File: src/rtl/mem_rmw_pkg.sv
// Shared types and sizing for the masked-write RMW controller.
// Pure declarations: no logic, no latency.
// Optional build macro MEM_RMW_FULL_SKIP_EN is consumed by mem_1r1w_rmw_ctrl.
package mem_rmw_pkg;

  localparam int DEPTH     = 48;
  localparam int ADDR_W    = 6;
  localparam int DATA_W    = 64;
  localparam int MASK_GRAN = 8;
  localparam int MASK_W    = DATA_W / MASK_GRAN;

  // Kind of operation travelling down the two-stage pipeline
  typedef enum logic {
    OP_RD = 1'b0,
    OP_WR = 1'b1
  } op_e;

  // Which requester won the most recent grant
  typedef enum logic {
    READ_LAST  = 1'b0,
    WRITE_LAST = 1'b1
  } grant_e;

  // Widen a per-lane mask into a per-bit mask
  function automatic logic [DATA_W-1:0] expand_mask(input logic [MASK_W-1:0] m);
    logic [DATA_W-1:0] r;
    r = '0;
    for (int i = 0; i < MASK_W; i++) begin
      r[i*MASK_GRAN +: MASK_GRAN] = {MASK_GRAN{m[i]}};
    end
    return r;
  endfunction

endpackage

File: src/rtl/mem_rmw_merge.sv
// Lane merge: picks forwarded or memory "old" word, overlays masked new lanes.
// Latency: purely combinational.
// Backpressure: none (no handshake).
module mem_rmw_merge
  import mem_rmw_pkg::*;
(
  input  logic [DATA_W-1:0] old_dat,
  input  logic [DATA_W-1:0] new_dat,
  input  logic [MASK_W-1:0] mask,
  input  logic              fwd_hit,
  input  logic [DATA_W-1:0] fwd_dat,
  output logic [DATA_W-1:0] merged_dat
);

  logic [DATA_W-1:0] base_dat;
  logic [DATA_W-1:0] bit_mask;

  // Forwarded data replaces the stale memory word when the previous write hit this address
  always_comb begin
    base_dat   = fwd_hit ? fwd_dat : old_dat;
    bit_mask   = expand_mask(mask);
    merged_dat = (base_dat & ~bit_mask) | (new_dat & bit_mask);
  end

endmodule

File: src/rtl/mem_1r1w_rmw_ctrl.sv
// Masked-write to read-modify-write controller in front of an unmasked 1R1W SRAM.
// Latency: R0 issued in the accept cycle, read response / W0 write one cycle later.
// Backpressure: read/write requests alternate on a shared R0 slot; responses cannot stall.
// Build option: MEM_RMW_FULL_SKIP_EN skips the memory read for all-ones write masks.
module mem_1r1w_rmw_ctrl
  import mem_rmw_pkg::*;
(
  input  logic              clk,
  input  logic              rst_n,
  input  logic              wr_valid,
  output logic              wr_ready,
  input  logic [ADDR_W-1:0] wr_addr,
  input  logic [DATA_W-1:0] wr_data,
  input  logic [MASK_W-1:0] wr_mask,
  input  logic              rd_valid,
  output logic              rd_ready,
  input  logic [ADDR_W-1:0] rd_addr,
  output logic              rd_resp_valid,
  output logic [DATA_W-1:0] rd_resp_data,
  output logic [ADDR_W-1:0] R0_addr,
  output logic              R0_en,
  input  logic [DATA_W-1:0] R0_data,
  output logic [ADDR_W-1:0] W0_addr,
  output logic              W0_en,
  output logic [DATA_W-1:0] W0_data
);

  localparam logic [ADDR_W-1:0] DEPTH_A = ADDR_W'(DEPTH);

  grant_e            last_grant_q, last_grant_d;
  logic              s2_vld_q, s2_vld_d;
  op_e               s2_op_q, s2_op_d;
  logic              s2_oor_q, s2_oor_d;
  logic [ADDR_W-1:0] s2_addr_q, s2_addr_d;
  logic [DATA_W-1:0] s2_data_q, s2_data_d;
  logic [MASK_W-1:0] s2_mask_q, s2_mask_d;
  logic              s2_fwd_hit_q, s2_fwd_hit_d;
  logic [DATA_W-1:0] s2_fwd_dat_q, s2_fwd_dat_d;
  logic [DATA_W-1:0] rd_hold_q, rd_hold_d;

  logic              wr_gnt, rd_gnt;
  logic              wr_in_range, rd_in_range;
  logic              s1_wr_live, s1_rd_mem, s1_full;
  logic [DATA_W-1:0] merged_dat;

  // Arbitration: lone requester wins, ties alternate starting with the write
  always_comb begin
    wr_gnt       = wr_valid && (!rd_valid || (last_grant_q == READ_LAST));
    rd_gnt       = rd_valid && (!wr_valid || (last_grant_q == WRITE_LAST));
    wr_ready     = wr_gnt;
    rd_ready     = rd_gnt;
    last_grant_d = last_grant_q;
    if (wr_gnt) begin
      last_grant_d = WRITE_LAST;
    end else if (rd_gnt) begin
      last_grant_d = READ_LAST;
    end
  end

  // Stage 1: decide memory read issue, capture forwarding from the write leaving stage 2
  always_comb begin
    wr_in_range  = (wr_addr < DEPTH_A);
    rd_in_range  = (rd_addr < DEPTH_A);
    s1_wr_live   = wr_gnt && wr_in_range && (|wr_mask);
    s1_rd_mem    = rd_gnt && rd_in_range;
`ifdef MEM_RMW_FULL_SKIP_EN
    s1_full      = &wr_mask;
`else
    s1_full      = 1'b0;
`endif
    R0_en        = s1_rd_mem || (s1_wr_live && !s1_full);
    R0_addr      = wr_gnt ? wr_addr : rd_addr;
    s2_fwd_hit_d = R0_en && W0_en && (W0_addr == R0_addr);
    s2_fwd_dat_d = W0_data;
    s2_vld_d     = rd_gnt || s1_wr_live;
    s2_op_d      = wr_gnt ? OP_WR : OP_RD;
    s2_oor_d     = rd_gnt && !rd_in_range;
    s2_addr_d    = R0_addr;
    s2_data_d    = wr_data;
    s2_mask_d    = wr_gnt ? wr_mask : '0;
  end

  // Reads pass a zero mask through the merge so they see the (possibly forwarded) old word
  mem_rmw_merge u_merge (
    .old_dat    (R0_data),
    .new_dat    (s2_data_q),
    .mask       (s2_mask_q),
    .fwd_hit    (s2_fwd_hit_q),
    .fwd_dat    (s2_fwd_dat_q),
    .merged_dat (merged_dat)
  );

  // Stage 2: write back merged word or return read data; response data holds between reads
  always_comb begin
    W0_en         = s2_vld_q && (s2_op_q == OP_WR);
    W0_addr       = s2_addr_q;
    W0_data       = merged_dat;
    rd_resp_valid = s2_vld_q && (s2_op_q == OP_RD);
    if (rd_resp_valid) begin
      rd_resp_data = s2_oor_q ? '0 : merged_dat;
    end else begin
      rd_resp_data = rd_hold_q;
    end
    rd_hold_d = rd_resp_data;
  end

  // Pipeline and arbitration state; reset discards any in-flight operation
  always_ff @(posedge clk or negedge rst_n) begin
    if (!rst_n) begin
      last_grant_q <= READ_LAST;
      s2_vld_q     <= 1'b0;
      s2_op_q      <= OP_RD;
      s2_oor_q     <= 1'b0;
      s2_addr_q    <= '0;
      s2_data_q    <= '0;
      s2_mask_q    <= '0;
      s2_fwd_hit_q <= 1'b0;
      s2_fwd_dat_q <= '0;
      rd_hold_q    <= '0;
    end else begin
      last_grant_q <= last_grant_d;
      s2_vld_q     <= s2_vld_d;
      s2_op_q      <= s2_op_d;
      s2_oor_q     <= s2_oor_d;
      s2_addr_q    <= s2_addr_d;
      s2_data_q    <= s2_data_d;
      s2_mask_q    <= s2_mask_d;
      s2_fwd_hit_q <= s2_fwd_hit_d;
      s2_fwd_dat_q <= s2_fwd_dat_d;
      rd_hold_q    <= rd_hold_d;
    end
  end

endmodule
File: config.mk
export PLATFORM = ihp-sg13g2
export DESIGN_NAME = mem_1r1w_rmw_ctrl
export DESIGN_NICKNAME = d
export VERILOG_FILES = /design/src/rtl/mem_rmw_pkg.sv /design/src/rtl/mem_rmw_merge.sv /design/src/rtl/mem_1r1w_rmw_ctrl.sv
export SDC_FILE = /design/constraint.sdc
export NUM_CORES = 1
export LEC_CHECK = 0
export BUFFER_PORTS_ARGS = -buffer_cell sg13g2_buf_4
export CORE_MARGIN = 17
export CORE_UTILIZATION = 55
export CTS_BUF_LIST = sg13g2_buf_16
export CTS_CLUSTER_SIZE = 8
export DETAILED_ROUTE_END_ITERATION = 10
export PLACE_DENSITY = 0.88
export SETUP_SLACK_MARGIN = 0.1
export SYNTH_ARGS = -nofsm -noshare
export SYNTH_HDL_FRONTEND = slang
export SYNTH_SLANG_ARGS = --single-unit
File: constraint.sdc
create_clock -name clk -period 2.31 [get_ports clk]
set_input_delay 0.231 -clock clk [delete_from_list [all_inputs] [get_ports clk]]
set_output_delay 0.231 -clock clk [all_outputs]
set_load 0.03 [all_outputs]
---- Yosys cells after proc, flatten, opt, wreduce, memory -nomap -nowiden ----
Cells that the tools add are included.
storage, ports and cells
  register bits ........................... 211
  input bits .............................. 152
  output and inout bits ................... 145
  word-level logic and storage cells ...... 46
operators by class
  order comparisons ....................... 2
  equal/unequal tests ..................... 1
  multiplexer cells ....................... 8
  bitwise logic cells ..................... 6
  reduce and logical (&&, ||, !) cells .... 19
operators by type and width
  kind                  number
  $mux W64              3
  $and A64 B64 Y64      2
  $not A64 Y64          1
  $or A64 B64 Y64       1
  $lt A6 B6 Y1 const B  2
  $logic_and A1 B1 Y1   10
  $mux W8               1
  $reduce_or A8 Y1      1
  $eq A6 B6 Y1          1
  $mux W6               1
  $logic_or A1 B1 Y1    4
  $logic_not A1 Y1      3
  $mux W1               3
  $not A1 Y1            2
  $reduce_bool A2 Y1    1

---- Longest topological paths before layout ----
Gate-level depths: netlist (run 1).
  depth after elaboration ................. 8
  gate-level depth with buffers ........... 6
  gate-level depth less buffers ........... 6

---- By module ----
A second synthesis (run 1) with hierarchy kept.
unflattened totals
  cells, all modules ...................... 637
  area, all modules ....................... 15500.3 sq um
by module, submodules not included
  module             instances  cells each  area each (sq um)  sequential area each (sq um)
  mem_1r1w_rmw_ctrl  1          494         12795.0            10336.6
  mem_rmw_merge      1          143         2705.3             0.0

---- Worst setup path after synthesis (run 1) ----
OpenSTA, ideal clock, no wires.
  kind .................................... flip-flop to output port
  start ................................... reg s2_fwd_hit_q
  end ..................................... out rd_resp_data[10]
  data arrival time ....................... 0.986 ns
  path slack .............................. 1.093 ns
  stages on the path, launching flop included .. 7
  buffers on the path ..................... 2
  path through ............................ dfrbpq_1 -> buf_8 -> buf_4 -> mux2_1 -> mux2_1 -> nand2b_1 -> o21ai_1
on the way
  cells in the longest elaborated chain, start to end .. 5
ends and longest elaborated chain
  what                    line                      source
  from (decl)             mem_1r1w_rmw_ctrl.sv:37   logic s2_fwd_hit_q, s2_fwd_hit_d;
  from (signal assigned)  mem_1r1w_rmw_ctrl.sv:128  s2_fwd_hit_q <= s2_fwd_hit_d;
  $mux W64                mem_rmw_merge.sv:20       base_dat = fwd_hit ? fwd_dat : old_dat;
  $and A64 B64 Y64        mem_rmw_merge.sv:22       merged_dat = (base_dat & ~bit_mask) | (new_dat & bit_mask);
  $or A64 B64 Y64         mem_rmw_merge.sv:22
  net W0_data[10]         mem_1r1w_rmw_ctrl.sv:25   output logic [DATA_W-1:0] W0_data
  $mux W64                mem_1r1w_rmw_ctrl.sv:100  rd_resp_data = s2_oor_q ? '0 : merged_dat;
  $mux W64                mem_1r1w_rmw_ctrl.sv:99   if (rd_resp_valid) begin
  to (decl)               mem_1r1w_rmw_ctrl.sv:19   output logic [DATA_W-1:0] rd_resp_data,
The timed path passes the listed nets, and every way through them passes these cells.

---- Final worst setup path (run 1) ----
  start ................................... reg s2_vld_q
  end ..................................... out rd_resp_data[61]
on the way
  cells in the longest elaborated chain, start to end .. 2
ends and longest elaborated chain
  what                    line                      source
  from (decl)             mem_1r1w_rmw_ctrl.sv:31   logic s2_vld_q, s2_vld_d;
  from (signal assigned)  mem_1r1w_rmw_ctrl.sv:122  s2_vld_q <= s2_vld_d;
  $logic_and A1 B1 Y1     mem_1r1w_rmw_ctrl.sv:98   rd_resp_valid = s2_vld_q && (s2_op_q == OP_RD);
  $mux W64                mem_1r1w_rmw_ctrl.sv:99
No other way between the ends.

==> results.py, run 1 <==
metrics = {
    "flow_run": {
        "maxCapViolations": 0,
    },
    "timing": {
        "grt_setup_unrepaired": "no",
        "min_period_ps": 2010,
        "fin_tns_setup_ps": 0,
        "max_slew.worst_pin.slew_ps": 324,
        "skew_ps": 3.53,
        "drv_fanout": 0,
        "slew-limit-headroom_pct": 87.1,
        "max_freq_mhz": 498,
        "min_period_over_period_pct": 86.9,
        "setup_viol": 0,
        "whs_ps": 75.2,
        "drv_slew": 0,
        "finalHoldViolCount": 0,
    },
    "grt": {
        "grtUsageTotal_pct": 11.5,
        "metal3_usage_pct": 16.6,
        "grt_use_metal4_pct": 0.168,
        "grt_antenna_before_repair": 0,
        "grt_overflow": 0,
        "grt_max_degree": 9,
        "grt_pass1_wl_mm": 51.1,
        "use_metal2_pct": 31.0,
        "top_usage_layer": "Metal2",
        "grt_pass1_vias": 6329,
    },
    "detailed_routing": {
        "vias": 5729,
        "drt-metal2-wl_mm": 20.2,
        "dr_wl_metal3_mm": 14.3,
        "drtPass1Iterations": 4,
        "ant_nets": 0,
        "avgRoutedWirePerCell_um": 35.6,
        "first_iter_violations": 263,
        "viasPerCell": 5.82,
        "wirelength_mm": 35.0,
        "drc": 0,
        "dr_wl_metal4_um": 537,
    },
    "final_layout": {
        "areaGrowthSynthToFinish_pct": 40.0,
        "nNetsFinal": 1136,
        "register_area_mm2": 0.0103,
        "drive_gt1_share_pct": 34.7,
        "multi_input_area_mm2": 0.00405,
        "nFillCells": 945,
        "n_antenna_cell": 0,
    },
    "yosys": {
        "syn_inst": 617,
        "yosys-top-cells-count": "dfrbpq_1 (211), mux2_1 (132), o21ai_1 (69)",
        "synthFlopType": "dfrbpq_1",
        "syn-cell-area_mm2": 0.0151,
        "synth_top_area_share_pct": 68.5,
        "synthMostInstantiatedCell": "dfrbpq_1",
        "synth_seq_cells": 211,
        "synth_nets": 769,
        "yosys.cell_types.count": 23,
        "seq_area_frac_synth_pct": 68.5,
        "yosysTopAreaCell": "dfrbpq_1",
        "yosysWarnings": 1,
        "ys_top_cells_by_area": "dfrbpq_1 (69%), mux2_1 (16%), o21ai_1 (4.2%), nand2b_1 (4.0%), inv_1 (2.5%)",
        "avgSynthCellArea_um2": 24.4,
    },
    "cts": {
        "cts_buffers": 32,
        "holdBufCountCts": 0,
        "h-tree-depth": 2,
        "cts_tree": "built",
        "post_cts.repair.setup_buffers": 0,
        "cts_root_buf": "buf_16",
        "clk_latency_ps": 240,
        "cts_buffer_depth": 3,
        "ctsResizeCount": 0,
        "clk_pin_slew_ps": 30,
        "clock-sinks": 211,
    },
    "worst_setup_path": {
        "start_kind": "flip-flop",
        "critPathKind": "reg -> out",
        "crit_buf_inv": 4,
        "crit_family": "buffers and inverters",
        "cp.required_ps": 2080,
        "critPathSlowestCell": "nor2b_1",
        "critical_path.max_fanout": 8,
        "end_kind": "output port",
        "cp_slowest_stage_delay_ps": 300,
        "crit_chain": "nor2b_1 -> buf_1 -> buf_1 -> buf_1 -> o21ai_1 -> buf_4",
        "cpMostUsedCell": "buf_1",
        "critPathArrivalTime_ps": 1780,
    },
    "placed_design": {
        "place_hpwl_mm": 27.5,
        "gp_congestion": 0.584,
        "io_buffer_count": 296,
    },
    "floorplanning": {
        "core-area_mm2": 0.0268,
        "start_util_pct": 56.2,
        "rows": 43,
        "die_area_mm2": 0.0398,
        "nWellTaps": 0,
        "die_w_um": 200,
        "ioPinCount": 297,
        "die_height_um": 200,
    },
    "worst_hold_path": {
        "hold_path.class": "in -> reg",
    },
    "power_and_ir_drop": {
        "power_mw": 10.2,
        "worst_ir_drop_vdd_v": 0.00573,
        "powerDensity_mw_per_mm2": 482,
        "p_leak_nw": 581,
    },
    "status": {
        "status": "completed",
    },
}
==> placed cells by master, fill, tap and decap left out, types with 2 or more instances in the layout <==
master    instances
nand3_1           4
o21ai_1          69
and2_1           11
nor4_1            4
mux2_1          132
nor2_1            2
inv_1            68
buf_2             6
buf_16           34
dfrbpq_1        211
xnor2_1           2
nand2_2           2
nand2b_1         66
buf_1            61
nand2_1           4
buf_4           296
xor2_1            6
==> metrics by stage <==
| step | util, % | cells | area (µm²) | worst slack, ps |
|---|---|---|---|---|
| after global placement | 72.9 | 950 | 19600 | 653 |
| after global routing | 78.6 | 984 | 21100 | 147 |
| after detailed placement | 72.9 | 950 | 19600 | 615 |
| after floorplan | - | 617 | 15100 | 1090 |
| after CTS | 78.6 | 984 | 21100 | 292 |
| final | 78.6 | 984 | 21100 | 302 |
==> per-layer routing <==
metal / share of wire [%] / vias to the layer above
Metal5: 0 / -
Metal3: 41 / 68
Metal1: - / 2947
Metal4: 1.5 / 0
Metal2: 58 / 2714
==> registers in the layout, summed over array words and instances (netlist names) <==
register / flops
s2_fwd_hit_q: 1
s2_oor_q: 1
s2_vld_q: 1
s2_data_q: 64
rd_hold_q: 64
s2_op_q: 1
s2_fwd_dat_q: 64
last_grant_q: 1
s2_mask_q: 8
W0_addr: 6
==> report_power, final <==
part	internal (mW)	switching, mW
logic	0.688	0.839
clock network	2.14	1.04
registers	5.36	0.0993
total	8.19	1.98
==> area by class of cell <==
cell class,instances,area share [%]
flip-flops and latches,211,49.0
multi-input cells,307,19.2
inverters,69,1.81
clock buffers,34,7.31
repair buffers,363,22.7
==> cells by family after synthesis <==
logic type,share of synthesized area [%]
multiplexers,16.0
AO/OA/AOI/OAI,4.30
AND/OR/NAND/NOR,5.80
flip-flops,68.5
XOR/XNOR,0.770
buffers and inverters,4.57
==> final timing paths <==
check	from	to	slack [ps]	depth (start not counted)
setup / recovery	s2_vld_q	rd_resp_data[61]	300	6
hold / removal	wr_data[5]	s2_data_q[5]	80	1
setup reg to reg	s2_vld_q	rd_hold_q[61]	760	5
hold reg to reg	rd_hold_q[24]	rd_hold_q[24]	310	2
max in group asynchronous	rst_n	rd_hold_q[58]	1360	4
min in group asynchronous	rst_n	rd_hold_q[51]	320	2
(Power assumes the default switching activity.)
==> run 2, diff against run 1 <==
--- a/config.mk
+++ b/config.mk
@@ -11,6 +11,7 @@
 export CTS_BUF_LIST = sg13g2_buf_16
 export CTS_CLUSTER_SIZE = 8
 export DETAILED_ROUTE_END_ITERATION = 10
+export MAX_ROUTING_LAYER = Metal4
 export PLACE_DENSITY = 0.88
 export SETUP_SLACK_MARGIN = 0.1
 export SYNTH_ARGS = -nofsm -noshare
==> run 2 against run 1 <==
Compared with the run above: design area did not move; clock-buffer cell count unchanged; first-iteration DRC count up 6.8%; sequential power is essentially flat; global-route usage is 4.5 points higher; fmax about the same; core utilization unchanged; worst setup slack better by 1.9 ps; wire length is essentially flat; cell count stayed put; combinational power about the same; sequential share of layout area unchanged.
==> results.py, run 2 (synthesis gave the netlist of run 1 again) <==
metrics = {
    "timing": {
        "skew_ps": 3.82,
        "finalHoldViolCount": 0,
        "drv_slew": 0,
        "drv_fanout": 0,
        "fin_tns_setup_ps": 0,
        "max_slew.worst_pin.slew_ps": 328,
        "max_freq_mhz": 498,
        "grt_setup_unrepaired": "no",
        "min_period_ps": 2010,
        "setup_viol": 0,
        "min_period_over_period_pct": 86.8,
        "slew-limit-headroom_pct": 86.9,
    },
    "floorplanning": {
        "rows": 43,
        "nWellTaps": 0,
        "die_w_um": 200,
        "die_height_um": 200,
        "start_util_pct": 56.2,
        "die_area_mm2": 0.0398,
        "ioPinCount": 297,
        "core-area_mm2": 0.0268,
    },
    "grt": {
        "grt_pass1_vias": 6382,
        "grtUsageTotal_pct": 16.0,
        "grt_pass1_wl_mm": 51.2,
        "grt_antenna_before_repair": 0,
        "grt_max_degree": 9,
        "grt_overflow": 0,
    },
    "detailed_routing": {
        "viasPerCell": 5.85,
        "ant_nets": 0,
        "drtPass1Iterations": 5,
        "drt-metal2-wl_mm": 20.1,
        "first_iter_violations": 281,
        "vias": 5758,
        "drc": 0,
        "avgRoutedWirePerCell_um": 35.6,
        "dr_wl_metal4_um": 715,
        "dr_wl_metal3_mm": 14.2,
        "wirelength_mm": 35.0,
    },
    "cts": {
        "clk_latency_ps": 240,
        "h-tree-depth": 2,
        "cts_root_buf": "buf_16",
        "holdBufCountCts": 0,
        "clk_pin_slew_ps": 30,
        "cts_buffers": 32,
        "post_cts.repair.setup_buffers": 0,
        "clock-sinks": 211,
        "cts_buffer_depth": 3,
        "cts_tree": "built",
        "ctsResizeCount": 0,
    },
    "status": {
        "status": "completed",
    },
    "worst_setup_path": {
        "critPathKind": "reg -> out",
        "cp.required_ps": 2080,
        "critPathArrivalTime_ps": 1780,
        "start_kind": "flip-flop",
        "end_kind": "output port",
        "critical_path.max_fanout": 8,
    },
    "power_and_ir_drop": {
        "pwr-share-clk_pct": 31.3,
        "worst_ir_drop_vdd_v": 0.00567,
        "sequentialPowerShare_pct": 53.7,
        "p_leak_nw": 581,
        "switching_share_pct": 19.4,
        "pwr-share-comb_pct": 15.0,
        "powerDensity_mw_per_mm2": 481,
        "p_sw_mw": 1.97,
        "internal_power_mw": 8.19,
    },
    "final_layout": {
        "areaGrowthSynthToFinish_pct": 40.0,
        "nNetsFinal": 1136,
        "mostFrequentLayoutCells": "buf_4 (296), dfrbpq_1 (211), mux2_1 (132)",
        "layout_top_registers": "rd_hold_q x64, s2_data_q x64, s2_fwd_dat_q x64",
        "n_antenna_cell": 0,
        "fin_area_mm2": 0.0211,
        "drive_gt1_share_pct": 34.7,
        "final_common_cell": "buf_4",
    },
    "flow_run": {
        "maxCapViolations": 0,
    },
    "placed_design": {
        "io_buffer_count": 296,
        "placed_area_mm2": 0.0196,
        "gp_congestion": 0.735,
        "place_hpwl_mm": 27.5,
    },
    "worst_hold_path": {
        "hold_path.class": "in -> reg",
    },
}
-- run 2: cell counts in the layout (fill, tap and decap cells not counted) --
No cell type changed its count.
-- run 2: cell type report --
cell class	instances	area, µm²
flip-flops and latches	211	10300
fillers	945	5730
repair buffers	363	4790
multi-input cells	307	4050
clock buffers	34	1540
inverters	69	381
-- run 2: layer usage --
metal	vias up	part of all wire, %	track usage, %
Metal2	2710	57	31.0
Metal5	-	0	-
Metal3	102	41	16.5
Metal1	2946	-	-
Metal4	0	2.0	0.314
-- run 2: power groups by stage --
stage	sequential (mW)	clock, mW	combinational, mW
after floorplan	5.46	0	0.752
after global placement	5.47	0	1.48
after detailed placement	5.49	0	1.51
after CTS	5.46	3.20	1.53
after global routing	5.48	3.31	1.62
final	5.46	3.18	1.53
-- run 2: per-stage QoR --
step                instances  worst slack [ps]  hold slack, ps  power (mW)  utilization [%]
finish                    984               304            75.1        10.2             78.6
floorplan                 617              1090             263        6.21                -
detailed placement        950               615             301        7.00             72.9
CTS                       984               292            53.7        10.2             78.6
global placement          950               653             299        6.95             72.9
global route              984               148            46.3        10.4             78.6
-- run 2: critical path, cell delays in order (launching register included) --
cell and delay (ps):
dfrbpq_1 190, nor2b_1 310, nand2b_1 310, buf_1 200
buf_1 170, nand2b_1 120, o21ai_1 80, buf_4 160
-- run 2: worst paths after layout --
kind | from | end | slack [ps] | depth (start not counted)
max reg2reg | s2_vld_q | rd_hold_q[61] | 780 | 5
max | s2_vld_q | rd_resp_data[53] | 300 | 7
min | wr_data[5] | s2_data_q[5] | 80 | 1
min reg2reg | rd_hold_q[24] | rd_hold_q[24] | 310 | 2
max in group asynchronous | rst_n | rd_hold_q[55] | 1360 | 4
min in group asynchronous | rst_n | rd_hold_q[51] | 320 | 2
